==> config.mk <==
export PLATFORM = ihp-sg13g2
export DESIGN_NAME = base_fifo_sync_pkt
export DESIGN_NICKNAME = d
export VERILOG_FILES = /design/src/rtl/base_fifo_sync_pkt.sv
export SDC_FILE = /design/constraint.sdc
export NUM_CORES = 1
export LEC_CHECK = 0
export ABC_AREA = 1
export BUFFER_PORTS_ARGS = -buffer_cell sg13g2_buf_4
export CAP_MARGIN = 30
export CORE_UTILIZATION = 42
export DETAILED_ROUTE_END_ITERATION = 6
export PLACE_DENSITY_LB_ADDON = 0.25
export SLEW_MARGIN = 40
export SYNTH_ARGS = -nofsm -noshare
export SYNTH_HDL_FRONTEND = slang
export SYNTH_SLANG_ARGS = --single-unit
==> constraint.sdc <==
create_clock -name Clk -period 1.6 [get_ports Clk]
set_clock_uncertainty 0.15 [all_clocks]
set_input_delay 0.32 -clock Clk [delete_from_list [all_inputs] [get_ports Clk]]
set_output_delay 0.32 -clock Clk [all_outputs]
set_load 0.05 [all_outputs]
==> src/rtl/base_fifo_sync_pkt.sv <==
// -----------------------------------------------------------------------------
// base_fifo_sync_pkt
//
// Single-clock FIFO of any power-of-two depth and any data width, with standard
// or first-word-fall-through (FWFT) read mode. Optional packet mode holds
// written words back from the reader until Commit, or rolls them back on
// Discard.
//
// Three CW-bit pointers, the top bit of each being the wrap bit:
//   wr : speculative write pointer (next free entry)
//   cm : commit pointer (end of the words the reader may see)
//   rd : read pointer (head entry; in FWFT mode the head shown on Dout keeps
//        its entry until it is consumed)
//
// Handshake semantics:
//   A write is accepted when Write=1 and Full=0. Both are sampled at the same
//   rising edge and Full is the registered value from before that edge, so a
//   simultaneous read never makes room for a write to a full FIFO. A rejected
//   write pulses Overflow for one cycle.
//   Standard mode: Read=1 with committed data available loads Dout and pulses
//   Valid on the next cycle; otherwise Underflow pulses and Valid=0.
//   FWFT mode: Valid=1 means Dout is the head word; Read=1 while Valid=1
//   consumes it, Read=1 while Valid=0 pulses Underflow.
//
// Ports:
//   Clk, ResetN           clock, synchronous active-low reset
//   Din, Write            write data and request
//   Commit, Discard       publish / drop uncommitted words (packet mode only)
//   Read                  read request (standard) or acknowledge (FWFT)
//   Dout, Valid           read data and its qualifier
//   Empty, Full           no readable word / occupancy equals Depth
//   ProgFull, ProgEmpty   programmable thresholds on WrDataCount / RdDataCount
//   WrDataCount           committed plus uncommitted words held
//   RdDataCount           committed words not yet consumed
//   Overflow, Underflow   one-cycle pulses for a rejected write / read
// -----------------------------------------------------------------------------
module base_fifo_sync_pkt #(
   parameter int Width          = 9,
   parameter int Depth          = 16,
   parameter int FirstWordFall  = 1,
   parameter int PacketMode     = 0,
   parameter int ProgFullValue  = 12,
   parameter int ProgEmptyValue = 5,
   localparam int CW            = $clog2(Depth) + 1
) (
   input  logic             Clk,
   input  logic             ResetN,
   input  logic [Width-1:0] Din,
   input  logic             Write,
   input  logic             Commit,
   input  logic             Discard,
   input  logic             Read,
   output logic [Width-1:0] Dout,
   output logic             Valid,
   output logic             Empty,
   output logic             Full,
   output logic             ProgFull,
   output logic             ProgEmpty,
   output logic [CW-1:0]    WrDataCount,
   output logic [CW-1:0]    RdDataCount,
   output logic             Overflow,
   output logic             Underflow
);

   localparam int AW = CW - 1;
   localparam logic [CW-1:0] DEPTH_C  = CW'(Depth);
   localparam logic [CW-1:0] PFULL_C  = CW'(ProgFullValue);
   localparam logic [CW-1:0] PEMPTY_C = CW'(ProgEmptyValue);

   logic [Width-1:0] mem [Depth];

   logic [CW-1:0] wr, cm, rd;
   logic [CW-1:0] wr_n, cm_n, rd_n;
   logic [CW-1:0] rd_avail;
   logic [CW-1:0] wr_cnt_n, rd_cnt_n;
   logic [AW-1:0] rd_idx;
   logic          wr_ok, wr_keep, do_commit, do_discard;
   logic          rd_ok, rd_fail, load, valid_n;

   always_comb begin
      rd_avail   = cm - rd;
      do_discard = (PacketMode != 0) && Discard;
      do_commit  = (PacketMode != 0) && Commit && !Discard;
      wr_ok      = Write && !Full;
      // A write landing in the same cycle as Discard belongs to the dropped packet.
      wr_keep    = wr_ok && !do_discard;

      if (FirstWordFall != 0) begin
         rd_ok   = Read && Valid;
         rd_fail = Read && !Valid;
      end else begin
         rd_ok   = Read && (rd_avail != '0);
         rd_fail = Read && (rd_avail == '0);
      end

      wr_n = do_discard ? cm : wr + CW'(wr_keep);
      cm_n = ((PacketMode == 0) || do_commit) ? wr_n : cm;
      rd_n = rd + CW'(rd_ok);

      wr_cnt_n = wr_n - rd_n;
      rd_cnt_n = cm_n - rd_n;

      if (FirstWordFall != 0) begin
         // The output register refills whenever it is empty or being consumed.
         // Only words committed before this edge (cm, not cm_n) may be shown,
         // which gives the one-cycle write-to-visibility delay.
         rd_idx = rd_n[AW-1:0];
         if (!Valid || Read) begin
            load    = (cm - rd_n) != '0;
            valid_n = load;
         end else begin
            load    = 1'b0;
            valid_n = 1'b1;
         end
      end else begin
         rd_idx  = rd[AW-1:0];
         load    = rd_ok;
         valid_n = rd_ok;
      end
   end

   always_ff @(posedge Clk) begin
      if (ResetN && wr_keep) begin
         mem[wr[AW-1:0]] <= Din;
      end
   end

   always_ff @(posedge Clk) begin
      if (!ResetN) begin
         wr          <= '0;
         cm          <= '0;
         rd          <= '0;
         Dout        <= '0;
         Valid       <= 1'b0;
         Empty       <= 1'b1;
         Full        <= 1'b0;
         ProgFull    <= 1'b0;
         ProgEmpty   <= 1'b1;
         WrDataCount <= '0;
         RdDataCount <= '0;
         Overflow    <= 1'b0;
         Underflow   <= 1'b0;
      end else begin
         wr          <= wr_n;
         cm          <= cm_n;
         rd          <= rd_n;
         if (load) begin
            Dout <= mem[rd_idx];
         end
         Valid       <= valid_n;
         Empty       <= (FirstWordFall != 0) ? !valid_n : (rd_cnt_n == '0);
         Full        <= wr_cnt_n == DEPTH_C;
         ProgFull    <= wr_cnt_n >= PFULL_C;
         ProgEmpty   <= rd_cnt_n <= PEMPTY_C;
         WrDataCount <= wr_cnt_n;
         RdDataCount <= rd_cnt_n;
         Overflow    <= Write && Full;
         Underflow   <= rd_fail;
      end
   end

endmodule

==> impl_metrics.env, run 1 <==
export IMPL_drt_iter0_drc=357
export IMPL_clockBufferDepth=3
export IMPL_peakVddDrop_mv=19.4
export IMPL_fin_crit_ps=1650
export IMPL_synth_seq_area_share=0.540
export IMPL_clkPwrFrac=0.342
export IMPL_final_area_sq_mm=0.0207
export IMPL_final_setup_viol_count=8
export IMPL_swShare=0.202
export IMPL_ys_seq_elements=175
export IMPL_synth_warning_count=1
export IMPL_die_h_um=229
export IMPL_grt_pass1_wl_um=50100
export IMPL_drv_fanout=1
export IMPL_grt_pass1_vias=7721
export IMPL_hold_ws_ps=39.9
export IMPL_rsz0062_at_grt="yes"
export IMPL_gp_congestion=0.445
export IMPL_end_kind="flip-flop"
export IMPL_crit_arrival_ps=1750
export IMPL_p_leak_nw=1170
export IMPL_tritoncts="built"
export IMPL_synth_area_sq_mm=0.0159
export IMPL_status="complete, but fails checks"
export IMPL_antenna_found_initial=0
export IMPL_syn_area_per_cell_sq_um=15.8
export IMPL_cp_start_kind="flip-flop"
export IMPL_synthToLayoutAreaGrowth_pct=30.2
export IMPL_wl_um=31900
export IMPL_final_common_cell="nand2_1"
export IMPL_insertion_delay_ps=370
export IMPL_avgRoutedWirePerCell_um=22.9
export IMPL_max_cap_violations=0
export IMPL_ys_types=26
export IMPL_cellPowerDensity_mw_per_mm2=627
export IMPL_core_sq_mm=0.0374
export IMPL_ant_nets=0
export IMPL_final_nets=1399
export IMPL_slew_viol_final=0
export IMPL_fin_crit_sh=1.03
export IMPL_hpwl_um=24200
export IMPL_path_clk_slew_ps=30
export IMPL_wl_metal2_um=16300
export IMPL_power_frac_comb=0.136
export IMPL_critPathRequiredTime_ps=1700
export IMPL_violations="max-fanout violations, negative setup slack"
export IMPL_rows=51
export IMPL_grt_max_degree=17
export IMPL_hold_class="primary input to flip-flop"
export IMPL_hold_viol=0
export IMPL_final_layout_size_suffix_gt1_frac=0.154
export IMPL_worst_pin_slew_ps=277
export IMPL_cts_htree_levels=5
export IMPL_dpl_cell_area_sq_mm=0.0187
export IMPL_pin_count=41
export IMPL_synth_cells=1007
export IMPL_vias_per_cell=5.36
export IMPL_wl_metal3_um=14900
export IMPL_p_switching_mw=2.62
export IMPL_p_int_mw=10.3
export IMPL_route_metal4_wl_um=726
export IMPL_grt_usage=0.0826
export IMPL_crit_type="flip-flop to flip-flop"
export IMPL_overflow=0
export IMPL_cts_root_buf="buf_8"
export IMPL_worst_path_max_fanout=8
export IMPL_via_count=7481
export IMPL_initial_core_util=0.424
export IMPL_cts_sinks=175
export IMPL_nWellTaps=0
export IMPL_drt_first_pass_iters=4
export IMPL_numCtsBuffers=49
export IMPL_die_x_um=229
export IMPL_seqPwrFrac=0.521
export IMPL_fmax_mhz=607
export IMPL_layout_common_cells="nand2_1, tiehi, dfrbpq_1, o21ai_1, nand3_1"
export IMPL_route_detailed_drc=0
export IMPL_setup_slack_ps=-46.5
export IMPL_n_antenna_cell=0
export IMPL_dieArea_sq_mm=0.0526
export IMPL_numPortBuffers=38
export IMPL_timing_slew_headroom=0.889
-- final cells by class --
| type | count | area [sq um] |
|---|---|---|
| flip-flops and latches | 175 | 8570 |
| repair buffers | 236 | 2690 |
| multi-input cells | 716 | 6370 |
| clock buffers | 49 | 1500 |
| fillers | 2094 | 16700 |
| tie cells | 175 | 1270 |
| clock inverters | 15 | 81.6 |
| inverters | 31 | 183 |
-- final timing paths --
kind,startpoint,end,slack [ps],cells past startpoint
worst max register to register,Valid,Dout[8],-50,16
worst min-delay path,Din[3],mem[15][3],40,3
worst max-delay path,Valid,Dout[8],-50,16
worst min register to register,mem[6][5],mem[6][5],130,2
-- layer usage --
layer | up-vias | share of wire | track usage
Metal5 | - | 0 | 0
Metal1 | 4038 | - | -
Metal2 | 3347 | 0.51 | 0.198
Metal4 | 0 | 0.023 | 0.000249
Metal3 | 96 | 0.47 | 0.138
-- cells in the mapped netlist --
cell type | number | share of area
nor2b_1 | 1 | 0.00057
and2_1 | 3 | 0.0017
nor3_1 | 8 | 0.0046
o21ai_1 | 145 | 0.083
nand2_1 | 199 | 0.091
nand2b_1 | 119 | 0.068
nor2_1 | 33 | 0.015
a21oi_1 | 1 | 0.00057
nand2_2 | 11 | 0.0075
nor2b_2 | 2 | 0.0016
nand3b_1 | 36 | 0.029
dfrbpq_1 | 175 | 0.54
buf_1 | 48 | 0.022
xor2_1 | 3 | 0.0027
tiehi | 1 | 0.00046
buf_8 | 4 | 0.0059
nand2b_2 | 1 | 0.00091
buf_2 | 21 | 0.012
inv_1 | 30 | 0.010
nor2_2 | 3 | 0.0021
buf_4 | 11 | 0.010
xnor2_1 | 11 | 0.010
nand3_1 | 138 | 0.079
nand4_1 | 1 | 0.00069
inv_4 | 1 | 0.00069
or2_1 | 1 | 0.00057
-- power groups by stage --
| stage | Combinational, mW | Sequential [mW] | Clock (mW) |
|---|---|---|---|
| after global routing | 1.95 | 6.79 | 4.68 |
| after global placement | 1.67 | 6.80 | 0 |
| final | 1.77 | 6.76 | 4.44 |
| after floorplan | 0.928 | 6.92 | 0 |
| after CTS | 1.72 | 6.76 | 4.49 |
| after detailed placement | 1.69 | 6.81 | 0 |
-- repair_timing --
item,4_1_cts,5_1_grt
setup buffers,7,9
hold buffers,1,0
gates resized for setup,22,29
setup endpoints to repair,11,22
endpoints found under the hold margin,1,0
pin swaps,17,37
-- registers in the layout (all words and copies together), names as in the netlist --
name,flops
rd,5
cm,5
Dout,9
RdDataCount,5
Valid,1
Overflow,1
Empty,1
Underflow,1
ProgEmpty,1
Full,1
mem,144
ProgFull,1
-- worst max-delay path: stages, from the launching register on --
cell	delay, ps
dfrbpq_2	190
nand2_2	60
nor2_2	80
nand3_1	110
buf_2	110
nand2_2	50
buf_8	110
inv_8	50
buf_16	80
buf_16	70
nand2b_1	40
nand3_1	130
nand3_1	90
nand3_1	80
nand2_1	50
nor2_1	40
nor2_1	50
-- stage by stage --
stage	utilization	power [mW]	worst slack, ps	instances	TNS, ps
finish	0.553	13.0	-46.5	1397	-194
global placement	0.500	8.47	-315	1318	-3450
global route	0.553	13.4	-155	1397	-1640
floorplan	-	7.85	-7.37	1181	-7.37
detailed placement	0.500	8.50	-331	1319	-3950
CTS	0.548	13.0	-32.8	1391	-88.2
-- cell families after synthesis --
group,count (synthesis),synth area share
other,1,0.000457
buffers and inverters,115,0.0609
AOI/OAI and AO/OA,146,0.0835
DFF,175,0.540
and+or+nand+nor,556,0.302
xor gates and xnor gates,14,0.0128
Power figures use the tool's default switching activity.
==> inputs of run 2 (changes only) <==
Clock period 1.6 ns to 2 ns, I/O delays scaled along.
==> impl_metrics.env, run 2 (same netlist as run 1, synthesis figures left out) <==
export IMPL_end_kind="flip-flop"
export IMPL_final_setup_viol_count=0
export IMPL_drt_iter0_drc=323
export IMPL_antenna_found_initial=0
export IMPL_fin_crit_sh=0.871
export IMPL_worst_path_max_fanout=8
export IMPL_critPathMaxStageDelay_ps=230
export IMPL_drv_fanout=1
export IMPL_route_detailed_drc=0
export IMPL_overflow=0
export IMPL_wl_um=30200
export IMPL_ant_nets=0
export IMPL_avgRoutedWirePerCell_um=22.5
export IMPL_die_h_um=229
export IMPL_cts_htree_levels=5
export IMPL_grt_pass1_wl_um=48200
export IMPL_p_switching_mw=2.07
export IMPL_cts_setup_buffers=0
export IMPL_cellPowerDensity_mw_per_mm2=514
export IMPL_r2r_start="Valid"
export IMPL_largest_reg_flops=144
export IMPL_clockBufferDepth=3
export IMPL_grt_max_degree=17
export IMPL_violations="max-fanout violations"
export IMPL_ff2ff_setup_slack_ps=260
export IMPL_r2r_end="Dout[3]"
export IMPL_critical_path_buf_inv_count=3
export IMPL_final_nets=1342
export IMPL_cts_resized=0
export IMPL_fmax_mhz=574
export IMPL_via_count=7133
export IMPL_initial_core_util=0.424
export IMPL_max_cap_violations=0
export IMPL_timing_slew_headroom=0.853
export IMPL_synthToLayoutAreaGrowth_pct=26.0
export IMPL_power_frac_comb=0.129
export IMPL_peakVddDrop_mv=16.0
export IMPL_hold_class="primary input to flip-flop"
export IMPL_die_x_um=229
export IMPL_clkPwrFrac=0.348
export IMPL_fin_crit_ps=1740
export IMPL_layout_common_cells="nand2_1, dfrbpq_1, tiehi, o21ai_1, nand3_1"
export IMPL_hold_viol=0
export IMPL_cpMostUsedCell="nand3_1"
export IMPL_n_antenna_cell=0
export IMPL_slowest_stage="dfrbpq_1"
export IMPL_final_layout_size_suffix_gt1_frac=0.113
export IMPL_numCtsBuffers=49
export IMPL_finalPower_mw=10.3
export IMPL_p_int_mw=8.21
export IMPL_slew_viol_final=0
export IMPL_path_delay_family="simple AND/OR/NAND/NOR gates"
export IMPL_setup_tns_ps=0
export IMPL_placed_cells=1276
export IMPL_path_clk_slew_ps=30
export IMPL_crit_arrival_ps=1840
export IMPL_nWellTaps=0
export IMPL_drt_first_pass_iters=4
export IMPL_core_sq_mm=0.0374
export IMPL_fin_cells=1340
export IMPL_rsz0062_at_grt="no"
export IMPL_numPortBuffers=38
export IMPL_insertion_delay_ps=380
export IMPL_swShare=0.201
export IMPL_final_common_cell="nand2_1"
export IMPL_hold_ws_ps=49.8
export IMPL_pin_count=41
export IMPL_hp_start="ResetN"
export IMPL_p_leak_nw=1200
export IMPL_cts_root_buf="buf_8"
export IMPL_worst_pin_slew_ps=367
export IMPL_seqPwrFrac=0.523
export IMPL_gp_congestion=0.451
export IMPL_cp_start_kind="flip-flop"
export IMPL_hold_buffers=0
export IMPL_dieArea_sq_mm=0.0526
export IMPL_rows=51
export IMPL_crit_type="flip-flop to flip-flop"
export IMPL_status="complete, but fails checks"
export IMPL_crit_start="Valid"
export IMPL_hpwl_um=23100
export IMPL_r2r_cells=13
export IMPL_hold_depth=3
export IMPL_crit_chain="nand2_2 -> nor2_2 -> nand3_1 -> buf_2 -> buf_1 -> buf_1 -> nand3b_1 -> nand3_1 -> nand3_1 -> nand3_1 -> nand2_1 -> nor2_1 -> nor2_1"
export IMPL_critPathRequiredTime_ps=2100
export IMPL_grt_usage=0.0790
export IMPL_tritoncts="built"
export IMPL_whs_endpoint="Dout[8]"
export IMPL_grt_pass1_vias=7488
export IMPL_cts_sinks=175
export IMPL_vias_per_cell=5.32
run 2: cell types whose count changed in the layout (fill, tap and decap cells not counted), sizes merged:
cell,change
dlygate4sd3,-1
buf,-56
run 2: per-stage QoR:
| stage | worst slack (ps) | util | cell area, sq um |
|---|---|---|---|
| 2_1_floorplan | 304 | - | 17100 |
| 3_3_place_gp | -34.0 | 0.492 | 18400 |
| 3_5_place_dp | -42.4 | 0.492 | 18400 |
| 4_1_cts | 233 | 0.535 | 20000 |
| 5_1_grt | 5.50 | 0.535 | 20000 |
| 6_report | 257 | 0.535 | 20000 |
run 2: worst max-delay path by stage:
stage	end	slack, ps	depth (start not counted)
5_1_grt	Dout[3]	5	13
4_1_cts	Dout[4]	230	13
3_3_place_gp	Dout[4]	-30	14
2_1_floorplan	Dout[1]	300	17
6_report	Dout[3]	260	13
3_5_place_dp	Dout[4]	-40	14
run 2: routing by layer:
| layer | GRT usage | up-vias | routed length [um] |
|---|---|---|---|
| Metal1 | - | 3925 | - |
| Metal2 | 0.186 | 3124 | 15500 |
| Metal3 | 0.135 | 78 | 14100 |
| Metal4 | 0.000332 | 6 | 600 |
| Metal5 | 0 | - | 14 |
run 2: tightest hold or removal path, delay by kind of cell:
| kind | cells | cell delay (ps) |
|---|---|---|
| simple gates | 2 | 70 |
| buf+inv | 1 | 70 |
run 2: power by group through the flow:
stage	Clock (mW)	Combinational (mW)	Sequential, mW
after floorplan	0	0.743	5.54
after global placement	0	1.31	5.42
after detailed placement	0	1.33	5.42
after CTS	3.62	1.34	5.38
after global routing	3.77	1.47	5.41
final	3.57	1.32	5.38
run 2: layout make-up:
type / instances / area, sq um
fill: 2148 / 17400
clock inverter: 15 / 81.6
timing repair buffer: 179 / 2070
sequential: 175 / 8570
multi-input combinational: 716 / 6320
clock buffer: 49 / 1500
inverter: 31 / 174
tie: 175 / 1270
==> inputs of run 3 (changes only) <==
Settings changed: ABC_AREA 1 to 0, PLACE_DENSITY_LB_ADDON 0.25 to not set.
==> impl_metrics.env, run 3 <==
export IMPL_status="complete, but fails checks"
export IMPL_violations="max-fanout violations"
export IMPL_timing_slew_headroom=0.862
export IMPL_final_layout_size_suffix_gt1_frac=0.149
export IMPL_nWellTaps=0
export IMPL_n_antenna_cell=0
export IMPL_critPathMaxStageDelay_ps=190
export IMPL_cts_root_buf="buf_8"
export IMPL_crit_arrival_ps=1990
export IMPL_hold_buffers=0
export IMPL_p_leak_nw=1230
export IMPL_ant_nets=0
export IMPL_via_count=5818
export IMPL_final_area_sq_mm=0.0199
export IMPL_slowest_stage="dfrbpq_1"
export IMPL_cts_sinks=175
export IMPL_grt_max_degree=17
export IMPL_hp_start="Write"
export IMPL_cp_start_kind="flip-flop"
export IMPL_core_sq_mm=0.0374
export IMPL_insertion_delay_ps=370
export IMPL_worst_pin_slew_ps=345
export IMPL_wl_um=28500
export IMPL_tritoncts="built"
export IMPL_r2r_cells=13
export IMPL_drv_fanout=1
export IMPL_cts_htree_levels=5
export IMPL_grt_pass1_wl_um=44200
export IMPL_drt_iter0_drc=273
export IMPL_final_nets=1032
export IMPL_syn_area_per_cell_sq_um=22.6
export IMPL_hold_class="primary input to flip-flop"
export IMPL_hpwl_um=20600
export IMPL_rows=51
export IMPL_crit_start="rd[1]"
export IMPL_synth_seq_area_share=0.540
export IMPL_largest_reg_flops=144
export IMPL_numCtsBuffers=49
export IMPL_synthTopCellsByCount="mux2_1, dfrbpq_1, nor2_1, buf_1, mux4_1"
export IMPL_overflow=0
export IMPL_crit_end="Dout[4]"
export IMPL_final_setup_viol_count=0
export IMPL_antenna_found_initial=0
export IMPL_synth_area_sq_mm=0.0159
export IMPL_rsz0062_at_grt="no"
export IMPL_ys_types=34
export IMPL_synth_main_ff_cell="dfrbpq_1"
export IMPL_peakVddDrop_mv=7.04
export IMPL_placed_cells=960
export IMPL_synth_warning_count=1
export IMPL_path_clk_slew_ps=30
export IMPL_wl_metal3_um=12900
export IMPL_die_x_um=229
export IMPL_final_common_cell="mux2_1"
export IMPL_synth_top_area_frac=0.540
export IMPL_numPortBuffers=38
export IMPL_critPathRequiredTime_ps=2100
export IMPL_grt_pass1_vias=6278
export IMPL_clockBufferDepth=3
export IMPL_hold_viol=0
export IMPL_vias_per_cell=5.65
export IMPL_cellPowerDensity_mw_per_mm2=500
export IMPL_r2r_start="rd[1]"
export IMPL_fill_cells=2009
export IMPL_grt_usage=0.0741
export IMPL_route_detailed_drc=0
export IMPL_fin_crit_ps=1880
export IMPL_dpl_cell_area_sq_mm=0.0182
export IMPL_r2r_end="Dout[4]"
export IMPL_avgRoutedWirePerCell_um=27.7
export IMPL_slew_viol_final=0
export IMPL_ff2ff_setup_slack_ps=120
export IMPL_initial_core_util=0.425
export IMPL_synth_cells=702
export IMPL_max_cap_violations=0
export IMPL_postLayoutCoreUtil=0.532
export IMPL_synthToLayoutAreaGrowth_pct=25.3
export IMPL_synth_most_common_cell="mux2_1"
export IMPL_route_metal4_wl_um=813
export IMPL_synth_top_area_cell="dfrbpq_1"
export IMPL_wl_metal2_um=14800
export IMPL_fin_cells=1030
export IMPL_ys_seq_elements=175
export IMPL_fin_crit_sh=0.942
export IMPL_layout_common_cells="mux2_1, tiehi, dfrbpq_1, buf_1, nor2_1"
export IMPL_synth_area_leaders="dfrbpq_1, mux2_1, mux4_1"
export IMPL_dieArea_sq_mm=0.0527
export IMPL_die_h_um=229
export IMPL_pin_count=41
export IMPL_fmax_mhz=531
export IMPL_end_kind="flip-flop"
export IMPL_setup_tns_ps=0
export IMPL_crit_type="flip-flop to flip-flop"
export IMPL_gp_congestion=0.462
export IMPL_crit_chain="nand4_1 -> xnor2_1 -> buf_8 -> buf_4 -> buf_16 -> buf_1 -> mux2_1 -> o21ai_1 -> nor4_2 -> buf_2 -> a21oi_1 -> nor2_1 -> a21o_1"
export IMPL_drt_first_pass_iters=4
export IMPL_worst_path_max_fanout=7
-- run 3: through the flow --
stage | power (mW) | worst slack [ps] | hold slack (ps)
3_3_place_gp | 6.40 | -151 | 153
4_1_cts | 9.99 | 24.4 | 30.7
6_report | 9.94 | 116 | 51.5
2_1_floorplan | 6.08 | 66.7 | 147
5_1_grt | 10.3 | 9.41 | 22.0
3_5_place_dp | 6.42 | -187 | 157
-- run 3: per-layer routing --
metal | GRT usage | part of all wire | vias to the layer above
Metal5 | 0 | 0.0014 | -
Metal4 | 0 | 0.028 | 3
Metal3 | 0.123 | 0.45 | 84
Metal2 | 0.179 | 0.52 | 2601
Metal1 | - | - | 3130
-- run 3: how the worst min path moves through the flow --
stage	to	depth (start not counted)
4_1_cts	Overflow	2
3_3_place_gp	Dout[1]	1
2_1_floorplan	mem[13][0]	1
3_5_place_dp	Dout[7]	1
6_report	Overflow	2
5_1_grt	Overflow	2
-- run 3: report_power, final --
part	internal, mW	switching (mW)	total [mW]
combinational	0.560	0.530	1.09
clock	2.40	1.16	3.55
sequential	5.19	0.114	5.30
total	8.14	1.80	9.94
-- run 3: cell type report --
cell class,instances,area [sq um],area share
sequential,175,8570,0.431
clock inverter,15,81.6,0.00410
inverter,12,65.3,0.00328
tie,175,1270,0.0638
clock buffer,49,1500,0.0756
multi-input combinational,441,6500,0.327
timing repair buffer,163,1910,0.0957
-- run 3: what timing repair did --
item                                   4_1_cts  5_1_grt
setup buffers                                0        6
resized for setup                            0       11
endpoints found under the hold margin        0        0
setup endpoints to repair                    0       13
-- run 3: cell families after synthesis --
kind of cell | after synthesis | share of synthesized area
AOI/OAI and AO/OA | 62 | 0.0426
xor gates and xnor gates | 22 | 0.0201
buffers and inverters | 85 | 0.0531
DFF | 175 | 0.540
muxes | 206 | 0.259
other | 1 | 0.000457
and+or+nand+nor | 151 | 0.0846
-- run 3: worst max-delay path, delay by kind of cell (launching register included) --
| family | cells | cell delay [ps] |
|---|---|---|
| xor gates and xnor gates | 1 | 180 |
| buffers and inverters | 5 | 480 |
| muxes | 1 | 170 |
| DFF | 1 | 190 |
| and+or+nand+nor | 3 | 300 |
| AOI/OAI and AO/OA | 3 | 300 |
